## config.mk

```make
export PLATFORM = ihp-sg13g2
export DESIGN_NAME = pkt_gen_param
export DESIGN_NICKNAME = d
export VERILOG_FILES = /design/src/rtl/pkt_gen_pkg.sv /design/src/rtl/pkt_gen_lfsr.sv /design/src/rtl/pkt_gen_param.sv
export SDC_FILE = /design/constraint.sdc
export NUM_CORES = 1
export LEC_CHECK = 0
export BUFFER_PORTS_ARGS = -buffer_cell sg13g2_buf_2
export CORE_MARGIN = 18
export CORE_UTILIZATION = 50
export CTS_BUF_LIST = sg13g2_buf_4
export DETAILED_ROUTE_END_ITERATION = 6
export PLACE_DENSITY_LB_ADDON = 0.3
export SYNTH_ARGS = -nofsm -noshare
export SYNTH_HDL_FRONTEND = slang
export SYNTH_SLANG_ARGS = --single-unit
```

## constraint.sdc

```tcl
create_clock -name sys_clk -period 4.9 [get_ports sys_clk]
set_input_delay 0.245 -clock sys_clk [delete_from_list [all_inputs] [get_ports sys_clk]]
set_output_delay 0.245 -clock sys_clk [all_outputs]
set_load 0.03 [all_outputs]
```

## src/rtl/pkt_gen_pkg.sv

```systemverilog
// Shared definitions for the parametrised test-packet generator.
//   state_t      : generator FSM states
//   PKT_MAGIC    : header magic in beat 0 bits [15:0]
//   MIN_LEN      : shortest legal packet (the 8-byte header)
//   LFSR_POLY    : Galois mask for x^32+x^22+x^2+x+1 (right-shifting form)
//   LFSR_SEED    : LFSR value after reset
//   LEN_* / PAY_*: encodings of cfg_len_mode / cfg_pay_mode
package pkt_gen_pkg;

  typedef enum logic [1:0] {
    IDLE = 2'd0,
    DATA = 2'd1,
    GAP  = 2'd2,
    DONE = 2'd3
  } state_t;

  localparam logic [15:0] PKT_MAGIC = 16'hA55A;
  localparam int          MIN_LEN   = 8;
  localparam logic [31:0] LFSR_POLY = 32'h8020_0003;
  localparam logic [31:0] LFSR_SEED = 32'hFFFF_FFFF;

  localparam logic LEN_FIXED = 1'b0;
  localparam logic LEN_SWEEP = 1'b1;
  localparam logic PAY_INC   = 1'b0;
  localparam logic PAY_LFSR  = 1'b1;

  // One Galois step: shift right, fold the taps in when a 1 falls out.
  function automatic logic [31:0] lfsr_step(input logic [31:0] s);
    return s[0] ? ((s >> 1) ^ LFSR_POLY) : (s >> 1);
  endfunction

endpackage

```

## src/rtl/pkt_gen_lfsr.sv

```systemverilog
// Parallel 32-bit Galois LFSR.
//   sys_clk, sys_rst : clock, synchronous active-high reset (state -> LFSR_SEED)
//   adv              : advance the state by NUM_WORDS steps
//   words            : words[k] = state stepped k times; word 0 is the current state
module pkt_gen_lfsr
  import pkt_gen_pkg::*;
#(
  parameter int NUM_WORDS = 2
) (
  input  logic                        sys_clk,
  input  logic                        sys_rst,
  input  logic                        adv,
  output logic [NUM_WORDS-1:0][31:0]  words
);

  logic [31:0] state;
  logic [31:0] state_n;

  always_comb begin
    logic [31:0] s;
    words = '0;
    s     = state;
    for (int k = 0; k < NUM_WORDS; k++) begin
      words[k] = s;
      s        = lfsr_step(s);
    end
    state_n = s;
  end

  always_ff @(posedge sys_clk) begin
    if (sys_rst)  state <= LFSR_SEED;
    else if (adv) state <= state_n;
  end

endmodule

```

## src/rtl/pkt_gen_param.sv

```systemverilog
// Parametrised test-packet source for a link TX port (tx_ready / tx_data_en
// handshake). Packets: 8-byte header {seq[31:0], len[15:0], magic} followed by
// incrementing-byte or LFSR payload, fixed or sweeping length, optional gap,
// optional packet-count limit.
//   sys_clk, sys_rst      : clock, synchronous active-high reset
//   cfg_*                 : run control, length/payload mode, lengths, gap, limit
//   tx_ready              : sink accepts the presented beat
//   tx_data/_en/_sop/_eop : registered beat outputs, held while stalled
//   tx_data_byte_vaild    : valid-byte mask of the presented beat
//   busy, done, pkt_cnt   : status
//   stat_bytes/stat_stall : traffic counters, present only when the
//                           PKT_GEN_STATS_EN macro is defined (else tied to 0)
module pkt_gen_param
  import pkt_gen_pkg::*;
#(
  parameter int DATA_W = 64,
  parameter int LEN_W  = 16,
  parameter int GAP_W  = 8,
  parameter int CNT_W  = 32
) (
  input  logic                sys_clk,
  input  logic                sys_rst,
  input  logic                cfg_enable,
  input  logic                cfg_len_mode,
  input  logic                cfg_pay_mode,
  input  logic [LEN_W-1:0]    cfg_len_min,
  input  logic [LEN_W-1:0]    cfg_len_max,
  input  logic [GAP_W-1:0]    cfg_gap,
  input  logic [CNT_W-1:0]    cfg_pkt_limit,
  input  logic                tx_ready,
  output logic [DATA_W-1:0]   tx_data,
  output logic                tx_data_en,
  output logic                tx_data_sop,
  output logic                tx_data_eop,
  output logic [DATA_W/8-1:0] tx_data_byte_vaild,
  output logic                busy,
  output logic                done,
  output logic [CNT_W-1:0]    pkt_cnt,
  output logic [CNT_W-1:0]    stat_bytes,
  output logic [CNT_W-1:0]    stat_stall
);

  localparam int KEEP_W    = DATA_W / 8;
  localparam int NUM_WORDS = DATA_W / 32;

  if (DATA_W < 64 || (DATA_W % 64) != 0) begin : g_bad_width
    $error("pkt_gen_param: DATA_W must be a multiple of 64");
  end

  state_t            state, state_n;
  logic [GAP_W-1:0]  gap_cnt;
  logic [CNT_W-1:0]  seq;
  logic [LEN_W-1:0]  sweep_len;   // raw length the next sweeping packet uses
  logic [LEN_W-1:0]  pkt_raw;     // raw (unclamped) length of the packet in flight
  logic [LEN_W-1:0]  pkt_len;     // L of the packet in flight
  logic              pkt_pay;
  logic [LEN_W-1:0]  rem;         // bytes left including the presented beat
  logic [7:0]        base;        // low byte of the presented beat's first byte index

  logic fire, last, launch, step, rearm, limit_hit;
  logic [CNT_W-1:0] cnt_inc;

  assign fire      = tx_data_en & tx_ready;
  assign last      = fire & tx_data_eop;
  assign cnt_inc   = pkt_cnt + CNT_W'(1);
  assign limit_hit = (cfg_pkt_limit != '0) && (cnt_inc == cfg_pkt_limit);
  assign rearm     = (state == DONE) && !cfg_enable;
  assign busy      = (state == DATA) || (state == GAP);
  assign done      = (state == DONE);

  // ---------------- FSM ----------------
  // launch: present the sop beat of a new packet on the next cycle.
  // step  : present the next beat of the current packet.
  always_comb begin
    state_n = state;
    launch  = 1'b0;
    step    = 1'b0;
    unique case (state)
      IDLE: begin
        // done is only ever high in DONE, so enable alone starts a run here
        if (cfg_enable) begin
          state_n = DATA;
          launch  = 1'b1;
        end
      end
      DATA: begin
        if (fire) begin
          if (!tx_data_eop)                      step    = 1'b1;
          else if (limit_hit)                    state_n = DONE;
          else if (cfg_gap == '0 && cfg_enable)  launch  = 1'b1;
          else if (cfg_gap != '0)                state_n = GAP;
          else                                   state_n = IDLE;
        end
      end
      GAP: begin
        if (gap_cnt <= GAP_W'(1)) begin
          if (cfg_enable) begin
            state_n = DATA;
            launch  = 1'b1;
          end else begin
            state_n = IDLE;
          end
        end
      end
      DONE: begin
        if (!cfg_enable) state_n = IDLE;
      end
      default: state_n = IDLE;
    endcase
  end

  // ---------------- length selection ----------------
  // On a back-to-back launch the sweep register is updated on the same edge,
  // so the new packet must see the advanced value directly.
  logic [LEN_W-1:0] sweep_adv, sweep_cur, sel_raw, new_len;

  always_comb begin
    sweep_adv = (pkt_raw >= cfg_len_max) ? cfg_len_min : pkt_raw + LEN_W'(1);
    sweep_cur = last ? sweep_adv : sweep_len;
    sel_raw   = cfg_len_min;
    if (cfg_len_mode == LEN_SWEEP && cfg_len_max >= cfg_len_min &&
        sweep_cur >= cfg_len_min && sweep_cur <= cfg_len_max)
      sel_raw = sweep_cur;
    new_len = (sel_raw < LEN_W'(MIN_LEN)) ? LEN_W'(MIN_LEN) : sel_raw;
  end

  // ---------------- next-beat builder ----------------
  logic              nb_first, nb_pay, nb_eop;
  logic [LEN_W-1:0]  nb_len, nb_rem;
  logic [7:0]        nb_base;
  logic [CNT_W-1:0]  nb_seq;
  logic [63:0]       hdr;
  logic [DATA_W-1:0] nb_data;
  logic [KEEP_W-1:0] nb_mask;
  logic [NUM_WORDS-1:0][31:0] lfsr_words;

  always_comb begin
    if (launch) begin
      nb_first = 1'b1;
      nb_len   = new_len;
      nb_rem   = new_len;
      nb_base  = 8'h00;
      nb_pay   = cfg_pay_mode;
    end else begin
      nb_first = 1'b0;
      nb_len   = pkt_len;
      nb_rem   = rem - LEN_W'(KEEP_W);
      nb_base  = base + 8'(KEEP_W);
      nb_pay   = pkt_pay;
    end
    nb_seq = last ? seq + CNT_W'(1) : seq;
    nb_eop = (nb_rem <= LEN_W'(KEEP_W));
    hdr    = {32'(nb_seq), 16'(nb_len), PKT_MAGIC};
  end

  for (genvar b = 0; b < KEEP_W; b++) begin : g_byte
    logic [7:0] hdr_b, val;
    logic       hdr_use;
    if (b < MIN_LEN) begin : g_h
      assign hdr_b   = hdr[b*8 +: 8];
      assign hdr_use = nb_first;
    end else begin : g_p
      assign hdr_b   = 8'h00;
      assign hdr_use = 1'b0;
    end
    always_comb begin
      if (hdr_use)                val = hdr_b;
      else if (nb_pay == PAY_LFSR) val = lfsr_words[b/4][(b%4)*8 +: 8];
      else                        val = nb_base + 8'(b);
    end
    assign nb_mask[b]         = (LEN_W'(b) < nb_rem);
    assign nb_data[b*8 +: 8]  = nb_mask[b] ? val : 8'h00;
  end

  // The LFSR walks every 32-bit lane of each LFSR-mode beat it fills, header
  // lanes included, so a word's value depends only on its position in the stream.
  pkt_gen_lfsr #(.NUM_WORDS(NUM_WORDS)) u_lfsr (
    .sys_clk (sys_clk),
    .sys_rst (sys_rst),
    .adv     ((launch | step) && nb_pay == PAY_LFSR),
    .words   (lfsr_words)
  );

  // ---------------- registers ----------------
  always_ff @(posedge sys_clk) begin
    if (sys_rst) begin
      state              <= IDLE;
      gap_cnt            <= '0;
      seq                <= '0;
      pkt_cnt            <= '0;
      sweep_len          <= cfg_len_min;
      pkt_raw            <= '0;
      pkt_len            <= '0;
      pkt_pay            <= 1'b0;
      rem                <= '0;
      base               <= '0;
      tx_data            <= '0;
      tx_data_en         <= 1'b0;
      tx_data_sop        <= 1'b0;
      tx_data_eop        <= 1'b0;
      tx_data_byte_vaild <= '0;
    end else begin
      state <= state_n;

      if (last)               gap_cnt <= cfg_gap;
      else if (state == GAP)  gap_cnt <= gap_cnt - GAP_W'(1);

      if (last) begin
        seq       <= seq + CNT_W'(1);
        pkt_cnt   <= cnt_inc;
        sweep_len <= sweep_adv;
      end else if (rearm) begin
        pkt_cnt   <= '0;
      end

      if (launch) pkt_raw <= sel_raw;

      if (launch | step) begin
        tx_data            <= nb_data;
        tx_data_en         <= 1'b1;
        tx_data_sop        <= nb_first;
        tx_data_eop        <= nb_eop;
        tx_data_byte_vaild <= nb_mask;
        rem                <= nb_rem;
        base               <= nb_base;
        pkt_len            <= nb_len;
        pkt_pay            <= nb_pay;
      end else if (last) begin
        tx_data            <= '0;
        tx_data_en         <= 1'b0;
        tx_data_sop        <= 1'b0;
        tx_data_eop        <= 1'b0;
        tx_data_byte_vaild <= '0;
      end
    end
  end

`ifdef PKT_GEN_STATS_EN
  always_ff @(posedge sys_clk) begin
    if (sys_rst || rearm) begin
      stat_bytes <= '0;
      stat_stall <= '0;
    end else begin
      if (fire)                     stat_bytes <= stat_bytes + CNT_W'($countones(tx_data_byte_vaild));
      if (tx_data_en && !tx_ready)  stat_stall <= stat_stall + CNT_W'(1);
    end
  end
`else
  assign stat_bytes = '0;
  assign stat_stall = '0;
`endif

endmodule

```

Word level (Yosys, flattened, before mapping)
Cells that the tools add are included.
- flip-flop bits (word level): 254
- input port bits: 78
- output and inout bits: 173
- logic and storage cells: 145
- add/subtract/negate cells: 13
- magnitude comparators: 15
- equal/unequal tests: 10
- muxes and demuxes: 69
- bitwise operators: 5
- reductions and logical operators: 17
- operator list (kind ; count):
    8-bit two-way mux ; 29
    32-bit two-way mux ; 5
    64-bit two-way mux ; 2
    16-bit two-way mux ; 7
    32-bit by 1-bit adder with 32-bit output, second input constant ; 2
    3-bit by 16-bit < comparator with 1-bit output, first input constant ; 4
    16-bit >= comparator ; 3
    8-bit by 3-bit adder with 8-bit output, second input constant ; 4
    32-bit equality test ; 1
    1-bit by 16-bit < comparator with 1-bit output, first input constant ; 2
    2-bit by 16-bit < comparator with 1-bit output, first input constant ; 2
    32-bit nonzero test ; 1
    16-bit by 1-bit adder with 16-bit output, second input constant ; 1
    8-bit by 2-bit adder with 8-bit output, second input constant ; 2
    16-bit less-or-equal comparator ; 1
    16-bit by 4-bit less-or-equal comparator with 1-bit output, second input constant ; 1
    16-bit by 4-bit < comparator with 1-bit output, second input constant ; 1
    1-bit two-way mux ; 16
    2-bit two-way mux ; 8
    16-bit by 4-bit subtractor with 16-bit output, second input constant ; 1
    8-bit by 1-bit adder with 8-bit output, second input constant ; 1
    8-bit by 4-bit adder with 8-bit output, second input constant ; 1
    8-bit by 1-bit less-or-equal comparator with 1-bit output, second input constant ; 1
    8-bit logical NOT ; 1
    other kinds (18) ; 32

Logic depth before layout (Yosys ltp)
Gate-level depths: netlist (run 1).
- depth after elaboration: 13
- gate-level depth with buffers: 25
- gate-level depth less buffers: 15

Cells and area by module
A second synthesis (run 1) with hierarchy kept.
- cell total of the unflattened synthesis: 2324
- area total of the unflattened synthesis: 31728.8 µm²
- modules (own cells, without submodules) (module ; times used ; cells each ; area each (µm²) ; sequential area each (µm²)):
    pkt_gen_param ; 1 ; 2148 ; 28557.3 ; 10091.7
    pkt_gen_lfsr ; 1 ; 176 ; 3171.6 ; 1567.6

Worst setup path before layout (run 1)
No wires, ideal clock.
- kind: input to register
- start point: input cfg_len_max[14]
- end point: register tx_data[37]
- library setup time: 138 ps
- arrival: 2792 ps
- data required time: 4762 ps
- slack: 1969 ps
- stages on the path: 23
- buffers on the path: 8
- cells stage by stage: buf_16 nand2b_2 nand4_1 or4_1 a221oi_1 buf_8 nor2_1 buf_4 a221oi_1 buf_2 xnor2_1 nor4_2 a221oi_1 a221oi_1 buf_4 buf_16 nand2b_1 buf_8 mux2_1 a221oi_1 buf_2 nor2b_1 a221oi_1
- cells in the longest elaborated chain, start to end: 13
- elaborated cells on any way between the ends: 16
- classes of those cells: order compare: 6; mux: 7; reduce/logical: 3
- RTL lines (what ; line ; text):
    start: declaration ; pkt_gen_param.sv:27 ; input logic [LEN_W-1:0] cfg_len_max,
    16-bit >= comparator ; pkt_gen_param.sv:118 ; sweep_adv = (pkt_raw >= cfg_len_max) ? cfg_len_min : pkt_raw + LEN_W'(1);
    16-bit two-way mux ; pkt_gen_param.sv:118 ;
    16-bit two-way mux ; - ;
    16-bit >= comparator ; pkt_gen_param.sv:122 ; sweep_cur >= cfg_len_min && sweep_cur <= cfg_len_max)
    1-bit logical AND ; pkt_gen_param.sv:121 ; if (cfg_len_mode == LEN_SWEEP && cfg_len_max >= cfg_len_min &&
    1-bit logical AND ; pkt_gen_param.sv:122 ;
    16-bit two-way mux (*) ; pkt_gen_param.sv:121 ;
    16-bit by 4-bit < comparator with 1-bit output ; pkt_gen_param.sv:124 ; new_len = (sel_raw < LEN_W'(MIN_LEN)) ? LEN_W'(MIN_LEN) : sel_raw;
    16-bit two-way mux (*) ; pkt_gen_param.sv:124 ;
    16-bit two-way mux (*) ; pkt_gen_param.sv:138 ; if (launch) begin
    3-bit by 16-bit < comparator with 1-bit output (*) ; pkt_gen_param.sv:171 ; assign nb_mask[b] = (LEN_W'(b) < nb_rem);
    8-bit two-way mux (*) ; pkt_gen_param.sv:172 ; assign nb_data[b*8 +: 8] = nb_mask[b] ? val : 8'h00;
    64-bit two-way mux (*) ; pkt_gen_param.sv:218 ; if (launch | step) begin
    end signal: assignment ; pkt_gen_param.sv:219 ; tx_data <= nb_data;
    end: declaration ; pkt_gen_param.sv:31 ; output logic [DATA_W-1:0] tx_data,
Every way passes the cells marked *; elsewhere a longest branch is shown, timed or not.
A chain may end at the register's enable or synchronous reset.

Worst setup path in the final report (run 1)
- start point: register pkt_raw[13]
- end point: register tx_data[29]
- cells in the longest elaborated chain, start to end: 13
- elaborated cells on any way between the ends: 17
- classes of those cells: add/sub: 1; order compare: 5; mux: 9; reduce/logical: 2
- RTL lines (what ; line ; text):
    start: declaration ; pkt_gen_param.sv:54 ; logic [LEN_W-1:0] pkt_raw;
    start signal: assignment ; pkt_gen_param.sv:216 ; if (launch) pkt_raw <= sel_raw;
    16-bit by 1-bit adder with 16-bit output or 16-bit >= comparator (tied branches) ; pkt_gen_param.sv:118 ;
    16-bit two-way mux (*) ; pkt_gen_param.sv:118 ;
    16-bit two-way mux (*) ; - ;
    16-bit >= comparator ; pkt_gen_param.sv:122 ;
    1-bit logical AND ; pkt_gen_param.sv:121 ;
    1-bit logical AND ; pkt_gen_param.sv:122 ;
    16-bit two-way mux (*) ; pkt_gen_param.sv:121 ;
    16-bit by 4-bit < comparator with 1-bit output ; pkt_gen_param.sv:124 ;
    16-bit two-way mux (*) ; pkt_gen_param.sv:124 ;
    16-bit two-way mux ; pkt_gen_param.sv:138 ;
    2-bit by 16-bit < comparator with 1-bit output or 8-bit two-way mux (tied branches) ; pkt_gen_param.sv:171, pkt_gen_param.sv:167 ;
    8-bit two-way mux (*) ; pkt_gen_param.sv:172 ;
    64-bit two-way mux (*) ; pkt_gen_param.sv:218 ;
Marks and branches as above.

==> flow_metrics.py, run 1 <==
metrics = {
    "global_routing": {
        "grt_usage": 0.119,
        "grt_pass1_wl_mm": 119,
        "antenna_found_initial": 0,
        "grt-ovfl-total": 0,
        "grt_pass1_vias": 16834,
        "grt_start_max_net_pins": 9,
    },
    "timing": {
        "slew-limit-headroom": 0.702,
        "fmax_mhz": 227,
        "drv_fanout": 0,
        "rsz0062_at_grt": "false",
        "setup_ws_ns": 0.490,
        "holdWs_ns": 0.0577,
        "hold_viol_final": 0,
        "slew_viol_final": 0,
        "min_period_ns": 4.41,
        "setup_total_negative_slack_ns": 0,
        "skew_ns": 0.0401,
        "fin_crit_sh": 0.900,
        "tightestPinTransition_ns": 0.747,
        "setup_viol": 0,
    },
    "placed_design": {
        "pre_cts_ws_ns": 0.569,
        "gp_congestion": 0.566,
        "hpwl_mm": 64.8,
        "placed_area_um2": 34100,
        "numPortBuffers": 186,
    },
    "route": {
        "wirelength_mm": 79.2,
        "drt_iter0_markers": 1361,
        "post-route-drc-count": 0,
        "postRouteAntennaNets": 0,
        "vias": 17450,
        "first_pass_iters": 4,
        "wire_per_inst_um": 28.3,
        "vias_per_cell": 6.24,
    },
    "yosys": {
        "ys_seq_area_frac": 0.360,
        "yosys_warnings": 1,
        "synth_seq_cells": 238,
        "synth-main-ff-cell": "dfrbpq_1",
        "ys_types": 40,
        "syn-mean-instance-area_um2": 13.5,
        "synth_cells": 2397,
        "syn_area_um2": 32400,
    },
    "clocking": {
        "root_buffer": "buf_4",
        "clock_latency_ns": 0.43,
        "postCtsSetupRepairBufs": 0,
        "cts_buffers": 54,
        "cts_tree": "done",
        "clk_path_buf_depth": 3,
        "postCtsHoldBufs": 0,
        "cts_resized": 0,
        "htreeDepth": 3,
        "clock_sinks": 238,
        "clk_pin_slew_ns": 0.05,
    },
    "final_layout": {
        "fillers": 3790,
        "syn2layout_area_growth_pct": 8.53,
        "drive_gt1_frac": 0.101,
        "multi_input_area_um2": 16800,
        "final_area_um2": 35200,
        "final_cell_mix": "nand2_1, o21ai_1, dfrbpq_1, tiehi, nor2_1",
        "regArea_um2": 11700,
        "nNetsFinal": 2846,
        "num_antenna_cells": 0,
        "final_common_cell": "nand2_1",
    },
    "die": {
        "fp.dieW_um": 291,
        "die_area_um2": 84400,
        "pin_count": 251,
        "dieHeight_um": 291,
        "tap_cells": 0,
        "start_util": 0.504,
        "fp.coreArea_um2": 64300,
        "rows": 67,
    },
    "hold_path": {
        "hp-start": "cfg_len_min[14]",
        "hp-class": "input port to flip-flop",
    },
    "worst_setup_path": {
        "endpoint_kind": "flip-flop",
        "startpoint": "pkt_raw[13]",
        "r2r_end": "tx_data[29]",
        "startpoint_type": "flip-flop",
        "crit_type": "flip-flop to flip-flop",
        "critical_path_peak_fanout": 7,
        "reg2regPathDepth": 17,
        "r2r_slack_ns": 0.49,
        "rr_startpoint": "pkt_raw[13]",
        "required_ns": 5.17,
        "arrival_ns": 4.68,
        "critical_path.endpoint": "tx_data[29]",
    },
    "power": {
        "p_leak_nw": 1940,
        "max-vdd-ir-drop_mv": 5.36,
        "powerDensity_nw_per_um2": 129,
    },
    "outcome": {
        "status": "completed",
    },
    "run": {
        "max-cap-violations": 0,
    },
}
cells in the mapped netlist, types with 18 or more instances:
master | count | area, um^2
dfrbpq_1 | 238 | 11700
nor3_1 | 65 | 590
nand2_1 | 279 | 2020
a21o_1 | 25 | 318
nor4_1 | 28 | 305
and2_1 | 50 | 454
buf_2 | 60 | 544
buf_1 | 246 | 1790
a221oi_1 | 30 | 435
nor2b_1 | 41 | 372
nand3b_1 | 25 | 318
nand3_1 | 103 | 934
nand4_1 | 46 | 501
a22oi_1 | 36 | 391
buf_8 | 18 | 425
mux2_1 | 32 | 581
xor2_1 | 62 | 900
o21ai_1 | 254 | 2300
a21oi_1 | 169 | 1530
buf_4 | 30 | 435
nand2b_1 | 83 | 753
inv_1 | 80 | 435
nor2_1 | 200 | 1450
xnor2_1 | 91 | 1320
worst max-delay path, cell delays in order, from the launching register on:
cell      delay [ns]
dfrbpq_1        0.27
nand2b_1        0.11
nand4_1         0.17
or4_1           0.27
a221oi_1        0.27
nor2_1          0.26
a221oi_1        0.47
xnor2_1         0.18
nor4_2          0.26
a221oi_1        0.14
a221oi_1        0.40
buf_1           0.22
o21ai_1         0.10
nand4_1         0.08
nand4_1         0.34
o21ai_1         0.37
buf_1           0.24
o21ai_1         0.11
cell families after synthesis:
group	synth area share
AND/OR/NAND/NOR	0.276
AO/OA/AOI/OAI	0.156
buffers and inverters	0.122
flip-flops	0.360
XOR/XNOR	0.0685
multiplexers	0.0179
other	0.000448
registers in the layout (all words and copies together), names as in the netlist:
signal and flops:
base 8, tx_data_byte_vaild 8, seq 32, state 2, tx_data 64, rem 16
u_lfsr.state 32, gap_cnt 8, tx_data_en 1, pkt_raw 16, tx_data_sop 1, pkt_pay 1
sweep_len 16, pkt_cnt 32, tx_data_eop 1
worst min-delay path by stage:
| stage | endpoint | slack [ns] | depth (start not counted) |
|---|---|---|---|
| 6_report | sweep_len[14] | 0.06 | 3 |
| 5_1_grt | sweep_len[14] | 0.02 | 3 |
| 4_1_cts | sweep_len[9] | 0.006 | 3 |
| 3_5_place_dp | tx_data[58] | 0.28 | 2 |
| 3_3_place_gp | tx_data[28] | 0.27 | 2 |
| 2_1_floorplan | rem[14] | 0.29 | 2 |
metrics by stage:
| stage | utilization | cells | total power [mW] |
|---|---|---|---|
| 2_1_floorplan | - | 2697 | 3.40 |
| 3_3_place_gp | 0.531 | 2711 | 3.56 |
| 3_5_place_dp | 0.531 | 2711 | 3.58 |
| 4_1_cts | 0.547 | 2795 | 4.53 |
| 5_1_grt | 0.547 | 2796 | 4.72 |
| 6_report | 0.547 | 2796 | 4.55 |
per-layer routing:
metal,part of all wire,vias up,track usage,routed length [um]
Metal5,0.00032,-,0,25
Metal4,0.063,11,0.00606,4980
Metal3,0.42,761,0.180,33600
Metal2,0.51,8064,0.305,40600
Metal1,-,8614,-,-
cell type report:
cell class / count / share of cell area
multi-input cells: 1716 / 0.477
repair buffers: 376 / 0.0875
clock inverters: 27 / 0.00542
inverters: 80 / 0.0124
tie cells: 302 / 0.0623
flip-flops and latches: 238 / 0.332
clock buffers: 57 / 0.0235
report_power, final:
| part | switching [mW] | internal [mW] |
|---|---|---|
| registers | 0.0709 | 2.73 |
| logic | 0.507 | 0.250 |
| clock network | 0.533 | 0.454 |
No activity file was read; power rests on OpenSTA's default activity.
==> inputs of run 2 (changes only) <==
- CAP_MARGIN: unset -> 20
- CTS_CLUSTER_DIAMETER: unset -> 120
- clock period: 4.9 -> 4 ns (I/O delays scaled with it)
==> run 2 against run 1 <==
Global-route usage fell by 0.14 points. Worst hold slack improved by 0.0021 ns. Sequential power rose by 22%. Clock skew fell by 0.0088 ns. Clock power fell by 6.0%.
==> flow_metrics.py, run 2 (synthesis results as in run 1) <==
metrics = {
    "power": {
        "switchingPower_mw": 1.25,
        "swShare": 0.236,
        "p_leak_nw": 1940,
        "p_int_mw": 4.04,
        "max-vdd-ir-drop_mv": 4.27,
        "comb_power_share": 0.177,
        "p_seq_frac": 0.647,
        "pwr-share-clk": 0.175,
        "powerDensity_nw_per_um2": 150,
    },
    "route": {
        "first_pass_iters": 5,
        "route.metal4.wl_mm": 5.07,
        "post-route-drc-count": 0,
        "wirelength_metal2_mm": 40.3,
        "drt_iter0_markers": 1263,
        "wire_per_inst_um": 28.2,
        "wirelength_mm": 78.7,
        "vias_per_cell": 6.23,
        "postRouteAntennaNets": 0,
        "vias": 17394,
        "wl_metal3_mm": 33.3,
    },
    "final_layout": {
        "largest_register_ffs": 64,
        "top_register": "tx_data",
        "num_antenna_cells": 0,
        "final_cell_mix": "nand2_1, o21ai_1, dfrbpq_1, tiehi, nor2_1",
        "fillers": 3780,
        "nNetsFinal": 2868,
        "final_common_cell": "nand2_1",
        "final_area_um2": 35200,
        "final_cell_count_no_fill": 2791,
        "syn2layout_area_growth_pct": 8.70,
        "drive_gt1_frac": 0.0982,
    },
    "hold_path": {
        "hold_depth": 3,
        "hp-class": "input port to flip-flop",
    },
    "placed_design": {
        "pre_cts_ws_ns": 0.104,
        "numPortBuffers": 186,
        "hpwl_mm": 64.2,
        "dp.cells": 2730,
        "gp_congestion": 0.557,
        "placed_area_um2": 34300,
    },
    "clocking": {
        "htreeDepth": 3,
        "clock_latency_ns": 0.39,
        "clk_path_buf_depth": 3,
        "clock_sinks": 238,
        "root_buffer": "buf_4",
        "cts_buffers": 39,
        "cts_tree": "done",
        "clk_pin_slew_ns": 0.06,
    },
    "worst_setup_path": {
        "reg2regPathDepth": 21,
        "endpoint_kind": "flip-flop",
        "cp_top_family": "simple AND/OR/NAND/NOR gates",
        "cp.buffers_inverters": 6,
        "required_ns": 4.23,
        "startpoint_type": "flip-flop",
        "arrival_ns": 3.97,
        "path_cells": "nand2b_1 > nand4_1 > or4_1 > a221oi_1 > buf_2 > buf_1 > nand3b_1 > nand3_1 > and2_1 > or4_1 > nor4_1 > a221oi_1 > buf_2 > buf_1 > or4_1 > nand3_1 > nand4_1 > buf_4 > buf_1 > nor2_1 > a221oi_1",
        "crit_type": "flip-flop to flip-flop",
        "crit_slowest_cell": "nor2_1",
        "critical_path_peak_fanout": 8,
        "critical_path_depth": 21,
        "slowest_delay_ns": 0.31,
    },
    "timing": {
        "fmax_mhz": 268,
        "slew_viol_final": 0,
        "slew-limit-headroom": 0.752,
        "fin_crit_sh": 0.933,
        "setup_ws_ns": 0.266,
        "drv_fanout": 0,
        "skew_ns": 0.0313,
        "rsz0062_at_grt": "true",
        "min_period_ns": 3.73,
        "setup_viol": 0,
        "tightestPinTransition_ns": 0.621,
        "hold_viol_final": 0,
    },
    "global_routing": {
        "grt_start_max_net_pins": 9,
        "grt-ovfl-total": 0,
        "grt_pass1_vias": 16823,
        "grt_usage": 0.118,
        "grt_pass1_wl_mm": 119,
        "antenna_found_initial": 0,
    },
    "die": {
        "fp.coreArea_um2": 64300,
        "dieHeight_um": 291,
        "tap_cells": 0,
        "die_area_um2": 84400,
        "fp.dieW_um": 291,
        "pin_count": 251,
        "rows": 67,
        "start_util": 0.504,
    },
    "outcome": {
        "status": "completed",
    },
    "run": {
        "max-cap-violations": 0,
    },
}
## run 2: cell types whose count changed in the layout (fill, tap and decap cells not counted), moves of 3 or more
| cell | change |
|---|---|
| buf_8 | +3 |
| buf_1 | +10 |
| inv_4 | -4 |
| inv_2 | -11 |
| buf_2 | +11 |
| buf_4 | -12 |
| inv_1 | -11 |
| dlygate4sd3_1 | +9 |
## run 2: layout make-up
| class | count | area [um^2] | area share |
|---|---|---|---|
| inverters | 80 | 435 | 0.0124 |
| tie cells | 302 | 2190 | 0.0622 |
| multi-input cells | 1716 | 16800 | 0.477 |
| clock inverters | 1 | 7.26 | 0.000206 |
| repair buffers | 413 | 3530 | 0.100 |
| clock buffers | 41 | 595 | 0.0169 |
| flip-flops and latches | 238 | 11700 | 0.331 |
## run 2: worst paths after layout
kind                                endpoint            from  slack (ns)
worst max register to register   tx_data[37]     pkt_raw[13]        0.27
worst min register to register   tx_data[31]     tx_data[31]        0.29
worst max-delay path             tx_data[37]     pkt_raw[13]        0.27
worst min-delay path            sweep_len[0]  cfg_len_min[0]        0.06
## run 2: routing by layer
layer | part of all wire | GRT usage | vias up
Metal1 | - | - | 8641
Metal3 | 0.42 | 0.177 | 744
Metal2 | 0.51 | 0.301 | 7999
Metal5 | 0.00065 | 0.0000811 | -
Metal4 | 0.064 | 0.00611 | 10
## run 2: power groups by stage
stage                     logic (mW)  clock network [mW]  registers (mW)
after detailed placement       0.905                   0            3.48
after global placement         0.894                   0            3.47
after floorplan                0.676                   0            3.49
after global routing            1.03                1.03            3.44
after CTS                      0.910               0.944            3.43
final                          0.940               0.929            3.43
## run 2: what timing repair did
item | in CTS | in global routing
endpoints found under the hold margin | 1 | 9
hold buffers | 1 | 9
endpoints found under the setup margin | 0 | 74
setup buffers | 0 | 11
resized for setup | 0 | 7
## run 2: tightest hold or removal path, stage by stage
cell and delay, ns:
buf_2 0.10, nor2_1 0.07, a21oi_1 0.03
## run 2: stage by stage
stage          hold WS (ns)  total power, mW   util  TNS (ns)
6_report             0.0598             5.30  0.548         0
5_1_grt              0.0134             5.50  0.548   -0.0208
4_1_cts            0.000400             5.28  0.543         0
3_5_place_dp          0.279             4.38  0.533         0
3_3_place_gp          0.272             4.37  0.533         0
2_1_floorplan         0.290             4.16      -         0
==> inputs of run 3 (changes only) <==
- BUFFER_PORTS_ARGS: -buffer_cell sg13g2_buf_2 -> unset
- DONT_BUFFER_PORTS: unset -> 1
==> run 3 against run 2 <==
Sequential share of layout area increased by 1.3 points. Non-clock buffer count decreased by 153. Sequential power increased by 2%. Fmax decreased by 2.6%. Via count decreased by 1.4%. Clock-buffer cell count unchanged. Utilization decreased by 2.1 points. Power decreased by 0.51%. Cell area decreased by 3.8%. Combinational power decreased by 14%. Critical endpoint is now tx_data[24].
==> flow_metrics.py, run 3 (synthesis results as in run 1) <==
metrics = {
    "outcome": {
        "status": "completed",
    },
    "route": {
        "vias_per_cell": 6.50,
        "wirelength_mm": 82.9,
        "first_pass_iters": 5,
        "vias": 17156,
        "drt_iter0_markers": 1418,
        "postRouteAntennaNets": 0,
        "post-route-drc-count": 0,
        "wire_per_inst_um": 31.4,
    },
    "final_layout": {
        "syn2layout_area_growth_pct": 4.56,
        "final_cell_mix": "nand2_1, o21ai_1, tiehi",
        "drive_gt1_frac": 0.0326,
        "final_common_cell": "nand2_1",
        "final_cell_count_no_fill": 2638,
        "top_register": "tx_data",
        "nNetsFinal": 2715,
        "largest_register_ffs": 64,
        "num_antenna_cells": 0,
        "final_util": 0.527,
    },
    "power": {
        "swShare": 0.240,
        "pwr-share-clk": 0.183,
        "p_int_mw": 4.00,
        "total_power_mw": 5.27,
        "powerDensity_nw_per_um2": 156,
        "max-vdd-ir-drop_mv": 5.13,
        "p_leak_nw": 2010,
        "p_seq_frac": 0.662,
        "switchingPower_mw": 1.27,
        "comb_power_share": 0.154,
    },
    "placed_design": {
        "hpwl_mm": 63.5,
        "gp_congestion": 0.546,
        "dp.cells": 2529,
        "numPortBuffers": 0,
    },
    "worst_setup_path": {
        "startpoint_type": "flip-flop",
        "required_ns": 4.29,
        "slowest_delay_ns": 0.37,
        "crit_type": "flip-flop to flip-flop",
        "arrival_ns": 4.12,
        "critical_path_peak_fanout": 8,
        "endpoint_kind": "flip-flop",
        "path_cells": "buf_1 > nand4_1 > nor2_2 > and4_1 > xor2_1 > nand3b_1 > nand3_1 > buf_1 > o21ai_1 > nor4_2 > a221oi_1 > a221oi_1 > buf_2 > buf_2 > nand2b_1 > buf_1 > buf_2 > nand2_1 > a21oi_1 > a21oi_1 > o21ai_1",
        "crit_slowest_cell": "nand4_1",
    },
    "die": {
        "rows": 67,
        "pin_count": 251,
        "die_area_um2": 84400,
        "fp.coreArea_um2": 64300,
        "tap_cells": 0,
        "start_util": 0.504,
        "dieHeight_um": 291,
        "fp.dieW_um": 291,
    },
    "timing": {
        "tightestPinTransition_ns": 0.605,
        "min_period_ns": 3.83,
        "skew_ns": 0.0434,
        "hold_viol_final": 0,
        "drv_fanout": 0,
        "fmax_mhz": 261,
        "fin_crit_sh": 0.959,
        "setup_total_negative_slack_ns": 0,
        "slew-limit-headroom": 0.759,
        "slew_viol_final": 0,
        "setup_viol": 0,
    },
    "global_routing": {
        "grt_pass1_wl_mm": 121,
        "grt_pass1_vias": 16194,
        "grt-ovfl-total": 0,
        "grt_usage": 0.123,
        "antenna_found_initial": 0,
        "grt_start_max_net_pins": 55,
    },
    "run": {
        "max-cap-violations": 0,
    },
    "clocking": {
        "cts_tree": "done",
        "clock_latency_ns": 0.41,
        "clk_pin_slew_ns": 0.07,
        "root_buffer": "buf_4",
        "clk_path_buf_depth": 3,
        "cts_buffers": 39,
        "clock_sinks": 238,
        "htreeDepth": 3,
    },
    "hold_path": {
        "hp-class": "input port to flip-flop",
    },
}
run 3: metrics by stage:
step | setup slack, ns | instance area, um^2 | hold WS [ns]
after floorplan | 1.11 | 34600 | 0.290
after global routing | -0.0212 | 33900 | 0.0105
after CTS | 0.104 | 33600 | 0.00321
after global placement | 0.232 | 32500 | 0.302
final | 0.166 | 33900 | 0.0429
after detailed placement | 0.155 | 32500 | 0.305
run 3: repair_timing:
action	4_1_cts	5_1_grt
setup buffers	0	18
endpoints found under the hold margin	50	1
setup endpoints to repair	0	81
hold buffers	29	1
gates resized for setup	0	11
run 3: path summary, 6_finish.rpt:
check	startpoint	end	slack, ns	cells after the start
setup / recovery	pkt_raw[5]	tx_data[24]	0.17	21
hold / removal	sys_rst	tx_data[14]	0.04	3
setup reg to reg	pkt_raw[5]	tx_data[24]	0.17	21
hold reg to reg	u_lfsr.state[13]	u_lfsr.state[11]	0.33	2
run 3: cell type report:
type / instances / area (um^2)
clock buffer: 41 / 595
inverter: 80 / 435
sequential: 238 / 11700
multi-input combinational: 1716 / 16800
fill: 3789 / 30400
timing repair buffer: 260 / 2190
clock inverter: 1 / 7.26
tie: 302 / 2190
run 3: layer usage:
layer   vias up  routed length (um)  track usage
Metal1     8322                   -            -
Metal2     8033               41300        0.309
Metal3      792               35800        0.187
Metal4        9                5800      0.00946
Metal5        -                  28            0
run 3: critical path, delay by kind of cell (launching register included):
family,cells,cell delay [ns]
flops,1,0.26
simple gates,8,1.44
xor+xnor,1,0.16
buf+inv,6,0.89
compound gates,6,0.94
run 3: power by group through the flow:
stage	combinational (mW)	sequential [mW]	clock, mW
floorplan	0.676	3.49	0
global placement	0.728	3.54	0
detailed placement	0.737	3.54	0
CTS	0.778	3.49	0.976
global route	0.889	3.50	1.06
finish	0.813	3.49	0.967
